File: config.mk
export PLATFORM = asap7
export DESIGN_NAME = baccarat_match_fsm
export DESIGN_NICKNAME = d
export VERILOG_FILES = /design/src/rtl/baccarat_match_fsm.sv
export SDC_FILE = /design/constraint.sdc
export NUM_CORES = 1
export LEC_CHECK = 0
export ABC_AREA = 1
export ABC_CLOCK_PERIOD_IN_PS = 270
export BUFFER_PORTS_ARGS = -buffer_cell BUFx3_ASAP7_75t_R
export CORE_AREA = 1 1 10 10.2
export CORNER = BC
export CTS_BUF_LIST = BUFx8_ASAP7_75t_R
export DETAILED_ROUTE_END_ITERATION = 8
export DIE_AREA = 0 0 11 11.2
export PLACE_DENSITY = 0.62
export SYNTH_ARGS = -nofsm -noshare
export SYNTH_HDL_FRONTEND = slang
export SYNTH_SLANG_ARGS = --single-unit
File: constraint.sdc
# times in ps, capacitances in fF
create_clock -name slow_clock -period 270 [get_ports slow_clock]
set_clock_uncertainty 5 [all_clocks]
set_input_delay 27 -clock slow_clock [delete_from_list [all_inputs] [get_ports slow_clock]]
set_output_delay 27 -clock slow_clock [all_outputs]
set_load 5 [all_outputs]
File: src/rtl/baccarat_match_fsm.sv
// Baccarat match controller.
//
// Sequences the card loads of each hand using the standard third-card rules.
// It decides each hand's result and tallies results over a match of
// NUM_ROUNDS hands, then reports the match winner.
//
// Ports:
//   slow_clock        state clock, rising edge
//   resetb            asynchronous active-low reset
//   new_match         in DONE, starts a new match on the next edge
//   pscore, dscore    player/dealer hand scores (0..9) from the datapath
//   pcard3            player third-card value (0..9)
//   clear_hands       datapath clears all card registers
//   load_[pd]card[1-3] one-hot card load strobes
//   player_win_light, dealer_win_light  hand result (END) or match result (DONE)
//   endround          high for the END cycle of each hand
//   match_over        high while in DONE
//   round_num         completed hands in the current match
//   player_wins, dealer_wins, ties      match tallies (saturating)
//
// Optional feature macro: BACCARAT_EARLY_WIN_EN
//   When defined, the match ends as soon as one side's lead can no longer be
//   overcome by the remaining hands.

module baccarat_match_fsm #(
  parameter int unsigned NUM_ROUNDS = 5,
  parameter int unsigned CNT_W      = 4
) (
  input  logic             slow_clock,
  input  logic             resetb,
  input  logic             new_match,
  input  logic [3:0]       pscore,
  input  logic [3:0]       dscore,
  input  logic [3:0]       pcard3,
  output logic             clear_hands,
  output logic             load_pcard1,
  output logic             load_pcard2,
  output logic             load_pcard3,
  output logic             load_dcard1,
  output logic             load_dcard2,
  output logic             load_dcard3,
  output logic             player_win_light,
  output logic             dealer_win_light,
  output logic             endround,
  output logic             match_over,
  output logic [CNT_W-1:0] round_num,
  output logic [CNT_W-1:0] player_wins,
  output logic [CNT_W-1:0] dealer_wins,
  output logic [CNT_W-1:0] ties
);

  typedef enum logic [3:0] {
    StRst  = 4'd0,
    StPc1  = 4'd1,
    StDc1  = 4'd2,
    StPc2  = 4'd3,
    StDc2  = 4'd4,
    StPc3  = 4'd5,
    StDc3  = 4'd6,
    StEnd  = 4'd7,
    StDone = 4'd8
  } state_e;

  localparam logic [CNT_W-1:0] CntMax    = '1;
  localparam logic [CNT_W-1:0] NumRounds = CNT_W'(NUM_ROUNDS);

  function automatic logic [CNT_W-1:0] sat_inc(input logic [CNT_W-1:0] v);
    return (v == CntMax) ? v : v + 1'b1;
  endfunction

  state_e           state_q, state_d;
  logic [CNT_W-1:0] round_q, round_d;
  logic [CNT_W-1:0] pwins_q, pwins_d;
  logic [CNT_W-1:0] dwins_q, dwins_d;
  logic [CNT_W-1:0] ties_q, ties_d;

  logic             natural;
  logic             dealer_draws;
  logic             p_gt, d_gt;
  logic [CNT_W-1:0] round_inc, pwins_upd, dwins_upd, ties_upd;
  logic             early_done;

  assign natural = (pscore == 4'd8) || (pscore == 4'd9) ||
                   (dscore == 4'd8) || (dscore == 4'd9);

  // Dealer third-card rule once the player has drawn; dscore is the two-card total.
  always_comb begin
    dealer_draws = 1'b0;
    case (dscore)
      4'd0, 4'd1, 4'd2: dealer_draws = 1'b1;
      4'd3:             dealer_draws = (pcard3 != 4'd8);
      4'd4:             dealer_draws = (pcard3 >= 4'd2) && (pcard3 <= 4'd7);
      4'd5:             dealer_draws = (pcard3 >= 4'd4) && (pcard3 <= 4'd7);
      4'd6:             dealer_draws = (pcard3 >= 4'd6) && (pcard3 <= 4'd7);
      default:          dealer_draws = 1'b0;
    endcase
  end

  assign p_gt      = pscore > dscore;
  assign d_gt      = dscore > pscore;
  assign round_inc = sat_inc(round_q);
  assign pwins_upd = p_gt ? sat_inc(pwins_q) : pwins_q;
  assign dwins_upd = d_gt ? sat_inc(dwins_q) : dwins_q;
  assign ties_upd  = (!p_gt && !d_gt) ? sat_inc(ties_q) : ties_q;

`ifdef BACCARAT_EARLY_WIN_EN
  // One extra bit so the lead-plus-remaining sums cannot overflow.
  logic [CNT_W:0] rem;
  assign rem        = {1'b0, NumRounds} - {1'b0, round_inc};
  assign early_done = ({1'b0, pwins_upd} > ({1'b0, dwins_upd} + rem)) ||
                      ({1'b0, dwins_upd} > ({1'b0, pwins_upd} + rem));
`else
  assign early_done = 1'b0;
`endif

  always_ff @(posedge slow_clock or negedge resetb) begin
    if (!resetb) begin
      state_q <= StRst;
      round_q <= '0;
      pwins_q <= '0;
      dwins_q <= '0;
      ties_q  <= '0;
    end else begin
      state_q <= state_d;
      round_q <= round_d;
      pwins_q <= pwins_d;
      dwins_q <= dwins_d;
      ties_q  <= ties_d;
    end
  end

  always_comb begin
    state_d          = state_q;
    round_d          = round_q;
    pwins_d          = pwins_q;
    dwins_d          = dwins_q;
    ties_d           = ties_q;
    clear_hands      = 1'b0;
    load_pcard1      = 1'b0;
    load_pcard2      = 1'b0;
    load_pcard3      = 1'b0;
    load_dcard1      = 1'b0;
    load_dcard2      = 1'b0;
    load_dcard3      = 1'b0;
    player_win_light = 1'b0;
    dealer_win_light = 1'b0;
    endround         = 1'b0;
    match_over       = 1'b0;

    case (state_q)
      StRst: begin
        clear_hands = 1'b1;
        state_d     = StPc1;
      end
      StPc1: begin
        load_pcard1 = 1'b1;
        state_d     = StDc1;
      end
      StDc1: begin
        load_dcard1 = 1'b1;
        state_d     = StPc2;
      end
      StPc2: begin
        load_pcard2 = 1'b1;
        state_d     = StDc2;
      end
      StDc2: begin
        load_dcard2 = 1'b1;
        if (natural)                               state_d = StEnd;
        else if (pscore <= 4'd5)                   state_d = StPc3;
        else if (pscore <= 4'd7 && dscore <= 4'd5) state_d = StDc3;
        else                                       state_d = StEnd;
      end
      StPc3: begin
        load_pcard3 = 1'b1;
        state_d     = dealer_draws ? StDc3 : StEnd;
      end
      StDc3: begin
        load_dcard3 = 1'b1;
        state_d     = StEnd;
      end
      StEnd: begin
        endround         = 1'b1;
        player_win_light = !d_gt;
        dealer_win_light = !p_gt;
        round_d          = round_inc;
        pwins_d          = pwins_upd;
        dwins_d          = dwins_upd;
        ties_d           = ties_upd;
        state_d          = (round_inc == NumRounds || early_done) ? StDone : StRst;
      end
      StDone: begin
        match_over       = 1'b1;
        player_win_light = pwins_q >= dwins_q;
        dealer_win_light = dwins_q >= pwins_q;
        if (new_match) begin
          state_d = StRst;
          round_d = '0;
          pwins_d = '0;
          dwins_d = '0;
          ties_d  = '0;
        end
      end
      // Illegal encodings recover to RST; tallies are left alone.
      default: state_d = StRst;
    endcase
  end

  assign round_num   = round_q;
  assign player_wins = pwins_q;
  assign dealer_wins = dwins_q;
  assign ties        = ties_q;

endmodule
==> impl_metrics.tcl, run 1 <==
set metrics [dict create \
    max_cap_violations 0 \
    critPathKind "reg -> out" \
    drtAntennaViolNets 0 \
    syn_area_um2 27.2 \
    ys_top_cells_by_count "41 x INVx1, 30 x NAND2x1, 24 x NOR2x1, 20 x DFFASRHQNx1, 16 x OAI21x1" \
    antenna_cells 0 \
    drt-wirelength-per-cell_um 1.45 \
    synth_ff_type "DFFASRHQNx1" \
    routed_wl_um 516 \
    slew_viol_final 0 \
    die_y_um 11.2 \
    vias 2042 \
    postCtsSetupBuffers 0 \
    route.detailed.drc 0 \
    arrival_ps 228 \
    post-route-min-period_ps 260 \
    wirelength_m2_um 198 \
    relSlewSlack_pct 78.1 \
    first_pass_iters 4 \
    internal_power_mw 0.501 \
    globalplace.congestion 0.556 \
    rsz0062_at_grt "false" \
    finalSetupTns_ps 0 \
    required_ps 238 \
    drt_iter0_drc 22 \
    grt.overflow.total 0 \
    ys_seq_area_share_pct 27.9 \
    clock-sinks 20 \
    syn_inst 228 \
    synth_area_leaders "DFFASRHQNx1 28%, NAND2x1 9.6%, NOR2x1 7.7%, NAND3x1 7.7%, OAI21x1 6.9%" \
    h-tree-depth 1 \
    fin_ws_ps 9.96 \
    viasPerCell 5.72 \
    io_buffers 41 \
    nets 307 \
    timing.final.crit_share_pct 96.3 \
    power.leakage_nw 18.6 \
    initial_core_util_pct 34.1 \
    tightest_slew_ps 70.1 \
    cts_made_buffers 3 \
    p_switching_mw 0.488 \
    grt_max_degree 21 \
    synth_cell_types 29 \
    tritoncts "done" \
    async_flop_share_pct 100 \
    yosysWarnings 1 \
    place_hpwl_um 434 \
    cts_buffer_depth 2 \
    max_freq_ghz 3.85 \
    cp-start-kind "flip-flop" \
    drive_gt1_share_pct 27.8 \
    grt_usage_pct 5.24 \
    synth-seq-cells 20 \
    cts_resized 0 \
    worstHoldPathType "in -> async" \
    syn_area_per_cell_um2 0.119 \
    io_pins 42 \
    p_clk_share_pct 10.5 \
    vdd_drop_max_v 0.00658 \
    hold_viol 0 \
    switching_share_pct 49.3 \
    clk_pin_slew_worst_paths_ps 12 \
    synth_top_area_cell "DFFASRHQNx1" \
    p_seq_share_pct 23.3 \
    area_growth_syn_to_layout_pct 25.0 \
    worstPathMaxFanout 12 \
    yosysTopAreaCellShare_pct 27.9 \
    dr_wl_m3_um 259 \
    critPathCaptureType "output pin" \
    setup_viol 0 \
    pwr-share-comb_pct 66.1 \
    clock_latency_ps 34 \
    grt_pass1_wl_um 856 \
    grt_pass1_vias 2025 \
    m4WireLength_um 45 \
    place_ws_ps 44.9 \
    dieArea_um2 123 \
    fillCellCount 428 \
    yosysMostFrequentCell "INVx1" \
    die_w_um 11 \
    outcome "finished clean" \
    power.density_nw_per_um2 29100 \
    core_area_um2 79.9 \
    row_count 33 \
    clock-root-buffer "BUFx8" \
]
## stage by stage
step | instance area (um^2) | hold slack (ps) | power (mW) | util (%) | instances
4_1_cts | 34.0 | 3.27 | 0.997 | 42.6 | 357
3_5_place_dp | 33.2 | 26.2 | 0.890 | 41.5 | 351
6_report | 34.0 | 3.13 | 0.989 | 42.6 | 357
3_3_place_gp | 33.2 | 26.1 | 0.889 | 41.5 | 351
5_1_grt | 34.0 | 3.23 | 1.03 | 42.6 | 357
2_1_floorplan | 28.1 | 5.10 | 0.753 | - | 247
## final cells by class
type / count / area, um^2 / share of cell area, %
clock buffer: 4 / 0.700 / 2.06
inverter: 44 / 1.97 / 5.79
multi-input combinational: 159 / 17.1 / 50.4
sequential: 20 / 7.58 / 22.3
tap: 66 / 1.92 / 5.66
tie: 20 / 0.875 / 2.57
timing repair buffer: 44 / 3.82 / 11.2
## cell families (layout without fill, tap and decap cells)
| family | count (synthesis) | count (layout) | synth area share [%] |
|---|---|---|---|
| AO/OA/AOI/OAI | 52 | 52 | 21.9 |
| XOR/XNOR | 8 | 8 | 4.71 |
| buffers and inverters | 48 | 92 | 9.00 |
| flip-flops | 20 | 20 | 27.9 |
| other | 1 | 20 | 0.161 |
| AND/OR/NAND/NOR | 99 | 99 | 36.4 |
## critical path: stages (launching register included)
cell         delay [ps]
DFFASRHQNx1          56
NOR2x1               23
AND2x2               32
NAND2x1              43
OAI21x1              14
BUFx3                20
## final timing paths
kind / from / end / slack [ps] / cells past startpoint
worst min register to register: state_q[3] / state_q[1] / 42 / 2
max in group asynchronous: resetb / state_q[1] / 247 / 2
worst min-delay path: resetb / dealer_wins[2] / 3 / 2
worst max-delay path: state_q[0] / dealer_win_light / 10 / 5
worst max register to register: state_q[0] / player_wins[1] / 43 / 7
min in group slow_clock: dscore[3] / state_q[0] / 3 / 3
## layout by cell type, fill, tap and decap left out
cell type,synthesis,routed
AOI21x1,14,14
XOR2x2,3,3
AOI22x1,2,2
AO221x1,1,1
DFFASRHQNx1,20,20
AO22x1,4,4
AND3x1,12,12
NAND2x2,1,1
OAI21x1,16,16
INVx1,41,41
AO21x1,8,8
OR4x1,1,1
NAND3x1,13,13
AND2x4,1,1
NOR2x2,2,2
BUFx3,0,42
NAND2x1,30,30
TIEHIx1,1,20
XNOR2x2,5,5
OR3x1,1,1
NOR2x1,24,24
AND3x2,1,1
AOI211x1,1,1
OR5x1,1,1
BUFx8,0,4
OA21x2,5,5
AND2x2,12,12
AO32x1,1,1
BUFx2,3,2
INVx2,3,3
## power by group through the flow
stage	Clock, mW	Sequential [mW]	Combinational (mW)
after floorplan	0	0.222	0.531
after global placement	0	0.232	0.656
after detailed placement	0	0.233	0.657
after CTS	0.106	0.231	0.659
after global routing	0.109	0.234	0.683
final	0.104	0.231	0.654
## registers in the layout, indices dropped and copies added, names as in the netlist
signal       count
player_wins      4
state_q          4
dealer_wins      4
round_num        4
ties             4
## metal layers
layer,vias to the layer above,GRT usage (%),share of wire [%]
M3,97,11.3,50
M4,20,1.98,8.7
M1,835,-,-
M2,1090,10.8,38
M6,0,0,0
M7,-,0,0
M5,0,1.24,2.3
## repair_timing
action,CTS,global route
hold buffers,2,0
endpoints found under the setup margin,0,0
hold endpoints to repair,22,0
Power figures use the tool's default switching activity.
==> run 2: changes to the inputs <==
--- a/config.mk
+++ b/config.mk
@@ -14,6 +14,7 @@
 export DETAILED_ROUTE_END_ITERATION = 8
 export DIE_AREA = 0 0 11 11.2
 export PLACE_DENSITY = 0.62
+export REMOVE_ABC_BUFFERS = 1
 export SYNTH_ARGS = -nofsm -noshare
 export SYNTH_HDL_FRONTEND = slang
 export SYNTH_SLANG_ARGS = --single-unit
==> impl_metrics.tcl, run 2 (synthesis gave the netlist of run 1 again) <==
set metrics [dict create \
    cp-start-kind "flip-flop" \
    wirelength_m2_um 201 \
    grt_usage_pct 5.46 \
    startpoint "state_q[0]" \
    outcome "finished clean" \
    rr_worst_depth 7 \
    row_count 33 \
    io_pins 42 \
    die_y_um 11.2 \
    dr_wl_m3_um 252 \
    rr_startpoint "state_q[0]" \
    drt-wirelength-per-cell_um 1.45 \
    mostFrequentLayoutCell "BUFx3" \
    worstPathMaxFanout 12 \
    dieArea_um2 123 \
    place_inst 351 \
    grt_pass1_wl_um 894 \
    drt_iter0_drc 46 \
    fillCellCount 459 \
    die_w_um 11 \
    power.leakage_nw 18.6 \
    vdd_drop_max_v 0.00517 \
    tightest_slew_ps 68.0 \
    area_growth_syn_to_layout_pct 25.0 \
    timing.final.crit_share_pct 95.2 \
    required_ps 238 \
    m4WireLength_um 50 \
    grt_max_degree 21 \
    clock_latency_ps 34 \
    critPathCaptureType "output pin" \
    setup_viol 0 \
    tritoncts "done" \
    cts_buffer_depth 2 \
    initial_core_util_pct 34.1 \
    post-route-min-period_ps 257 \
    clock-root-buffer "BUFx8" \
    slew_viol_final 0 \
    reg2reg_slack_ps 36 \
    vias 2006 \
    viasPerCell 5.62 \
    nets 307 \
    whs_ps 2.59 \
    hold_viol 0 \
    seqCellArea_um2 7.58 \
    drive_gt1_share_pct 27.8 \
    critPathKind "reg -> out" \
    h-tree-depth 1 \
    globalplace.congestion 0.577 \
    relSlewSlack_pct 78.8 \
    max_cap_violations 0 \
    first_pass_iters 3 \
    multi_input_area_um2 17.1 \
    worstHoldPathType "in -> async" \
    clock-sinks 20 \
    arrival_ps 225 \
    finalSetupTns_ps 0 \
    grt.overflow.total 0 \
    clk_pin_slew_worst_paths_ps 12 \
    drtAntennaViolNets 0 \
    p_total_mw 0.987 \
    final_cell_mix "42 x BUFx3, 41 x INVx1, 30 x NAND2x1" \
    rr_endpoint "player_wins[3]" \
    rsz0062_at_grt "false" \
    max_freq_ghz 3.89 \
    routed_wl_um 517 \
    power.density_nw_per_um2 29000 \
    core_area_um2 79.9 \
    final_cell_count_no_fill 357 \
    place_hpwl_um 442 \
    cts_made_buffers 3 \
    antenna_cells 0 \
    grt_pass1_vias 2010 \
    io_buffers 41 \
    route.detailed.drc 0 \
]
run 2: cell counts in the layout (fill, tap and decap cells not counted):
No cell type changed its count.
run 2: layer usage:
| metal | global-route usage (%) | part of all wire (%) | vias to the layer above |
|---|---|---|---|
| M3 | 10.8 | 49 | 86 |
| M6 | 0 | 0 | 0 |
| M7 | 0 | 0 | - |
| M2 | 12.2 | 39 | 1065 |
| M5 | 1.20 | 2.5 | 0 |
| M4 | 2.37 | 9.7 | 20 |
| M1 | - | - | 835 |
run 2: critical path, cell delays in order (launching register included):
cell and delay (ps):
DFFASRHQNx1 56, NOR2x1 23, AND2x2 33, NAND2x1 42
OAI21x1 14, BUFx3 20
run 2: area by class of cell:
type	count	area share (%)
well taps	66	5.66
multi-input cells	159	50.4
repair buffers	44	11.2
clock buffers	4	2.06
tie cells	20	2.57
flip-flops and latches	20	22.3
inverters	44	5.79
run 2: report_power, final:
group / internal [mW] / switching (mW) / total, mW
combinational: 0.266 / 0.388 / 0.654
sequential: 0.168 / 0.0612 / 0.230
clock: 0.0669 / 0.0370 / 0.104
total: 0.501 / 0.486 / 0.987
run 2: how the worst max path moves through the flow:
stage	end	slack, ps	cells after the start
floorplan	player_wins[0]	30	7
global placement	player_wins[0]	44	7
detailed placement	player_wins[1]	39	7
CTS	dealer_win_light	13	5
global route	dealer_win_light	2	5
finish	dealer_win_light	13	5
run 2: repair_timing:
| item | CTS | global route |
|---|---|---|
| hold buffers | 2 | 0 |
| setup buffers | 0 | 0 |
| gates resized for setup | 0 | 0 |
| endpoints found under the hold margin | 22 | 0 |
run 2: per-stage QoR:
stage                     setup WS, ps  instance area (um^2)  utilization, %
after detailed placement          38.8                  33.2            41.5
after global placement            43.5                  33.2            41.5
after floorplan                   30.3                  27.6               -
after CTS                         12.5                  34.0            42.6
after global routing              1.81                  34.0            42.6
final                             13.0                  34.0            42.6
==> run 3: changes to the inputs <==
==> constraint.sdc (replaced) <==
# times in ps, capacitances in fF
create_clock -name slow_clock -period 270 [get_ports slow_clock]
set_clock_uncertainty 5 [all_clocks]
set_input_delay 13.5 -clock slow_clock [delete_from_list [all_inputs] [get_ports slow_clock]]
set_output_delay 13.5 -clock slow_clock [all_outputs]
set_load 5 [all_outputs]
==> impl_metrics.tcl, run 3 (synthesis gave the netlist of run 1 again) <==
set metrics [dict create \
    vdd_drop_max_v 0.00544 \
    row_count 33 \
    drtAntennaViolNets 0 \
    cp.depth 5 \
    cp-start-kind "flip-flop" \
    clk_pin_slew_worst_paths_ps 11 \
    critPathCaptureType "output pin" \
    drt-wirelength-per-cell_um 1.50 \
    max_cap_violations 0 \
    io_buffers 41 \
    power.density_nw_per_um2 28600 \
    power.leakage_nw 18.6 \
    cts_buffer_depth 2 \
    max_stage_delay_ps 55 \
    vias 2062 \
    cts_made_buffers 3 \
    setup_viol 0 \
    antenna_cells 0 \
    nets 310 \
    reg2reg_slack_ps 35 \
    route.detailed.drc 0 \
    initial_core_util_pct 34.1 \
    crit_path_cell_trace "NOR2x1, AND2x2, NAND2x1, OAI21x1, BUFx3" \
    final_cell_mix "42 x BUFx3, 41 x INVx1, 30 x NAND2x1" \
    cp_slowest_cell "DFFASRHQNx1" \
    tritoncts "done" \
    io_pins 42 \
    clock-sinks 20 \
    grt_usage_pct 5.52 \
    timing.final.crit_share_pct 90.8 \
    grt_max_degree 21 \
    globalplace.congestion 0.558 \
    rsz0062_at_grt "false" \
    grt_pass1_vias 1971 \
    die_y_um 11.2 \
    arrival_ps 227 \
    worstPathMaxFanout 12 \
    place_hpwl_um 439 \
    fillCellCount 432 \
    area_growth_syn_to_layout_pct 25.1 \
    hold_depth 4 \
    cp_num_buf_inv 1 \
    drive_gt1_share_pct 28.3 \
    mostFrequentLayoutCell "BUFx3" \
    post-route-min-period_ps 245 \
    routed_wl_um 538 \
    worstHoldPathType "in -> reg" \
    hold_viol 0 \
    relSlewSlack_pct 78.1 \
    max_freq_ghz 4.08 \
    drt_iter0_drc 52 \
    wirelength_m2_um 220 \
    die_w_um 11 \
    finalSetupTns_ps 0 \
    clock-root-buffer "BUFx8" \
    crit_family "simple AND/OR/NAND/NOR gates" \
    whs_ps 2.71 \
    h-tree-depth 1 \
    grt.overflow.total 0 \
    viasPerCell 5.74 \
    m4WireLength_um 45 \
    rr_worst_depth 7 \
    postCtsSetupBuffers 0 \
    slew_viol_final 0 \
    first_pass_iters 3 \
    dr_wl_m3_um 260 \
    tightest_slew_ps 70.1 \
    dieArea_um2 123 \
    cts_resized 0 \
    grt_pass1_wl_um 896 \
    required_ps 252 \
    clock_latency_ps 34 \
    core_area_um2 79.9 \
    outcome "finished clean" \
    critPathKind "reg -> out" \
]
## run 3: area by class of cell
class,instances,area [um^2],share of cell area (%)
clock buffers,3,0.525,1.54
inverters,44,1.97,5.78
tie cells,20,0.875,2.57
flip-flops and latches,20,7.58,22.3
multi-input cells,159,17.1,50.3
well taps,66,1.92,5.65
repair buffers,47,4.04,11.9
## run 3: final timing paths
check | from | endpoint
min | dscore[3] | state_q[0]
max | state_q[0] | dealer_win_light
min reg2reg | state_q[3] | state_q[1]
max in group asynchronous | resetb | state_q[0]
max reg2reg | state_q[0] | player_wins[3]
min in group asynchronous | resetb | dealer_wins[1]
## run 3: routing by layer
metal / track usage [%] / part of all wire [%]
M4: 1.92 / 8.4
M5: 1.17 / 2.2
M7: 0 / 0
M3: 11.1 / 48
M2: 12.5 / 41
M6: 0 / 0
## run 3: worst min-delay path: stages
cell	delay (ps)
BUFx2	10
BUFx3	15
AOI21x1	8
OAI21x1	7
## run 3: power breakdown
| group | total (mW) | internal, mW | leakage, nW | switching (mW) |
|---|---|---|---|---|
| Sequential | 0.230 | 0.168 | 2.22 | 0.0615 |
| Combinational | 0.657 | 0.267 | 15.9 | 0.390 |
| Clock | 0.0869 | 0.0505 | 0.457 | 0.0363 |
## run 3: per-stage QoR
stage | utilization (%) | setup slack [ps] | total power [mW] | cells | instance area (um^2)
final | 42.6 | 25.0 | 0.974 | 359 | 34.1
after global routing | 42.6 | 17.0 | 1.01 | 359 | 34.1
after CTS | 42.6 | 24.7 | 0.980 | 359 | 34.1
after detailed placement | 41.5 | 36.7 | 0.891 | 351 | 33.2
after global placement | 41.5 | 42.8 | 0.890 | 351 | 33.2
after floorplan | - | 30.3 | 0.747 | 243 | 27.6
## run 3: what timing repair did
action | 4_1_cts | 5_1_grt
hold buffers | 5 | 0
endpoints found under the setup margin | 0 | 0
endpoints found under the hold margin | 24 | 0
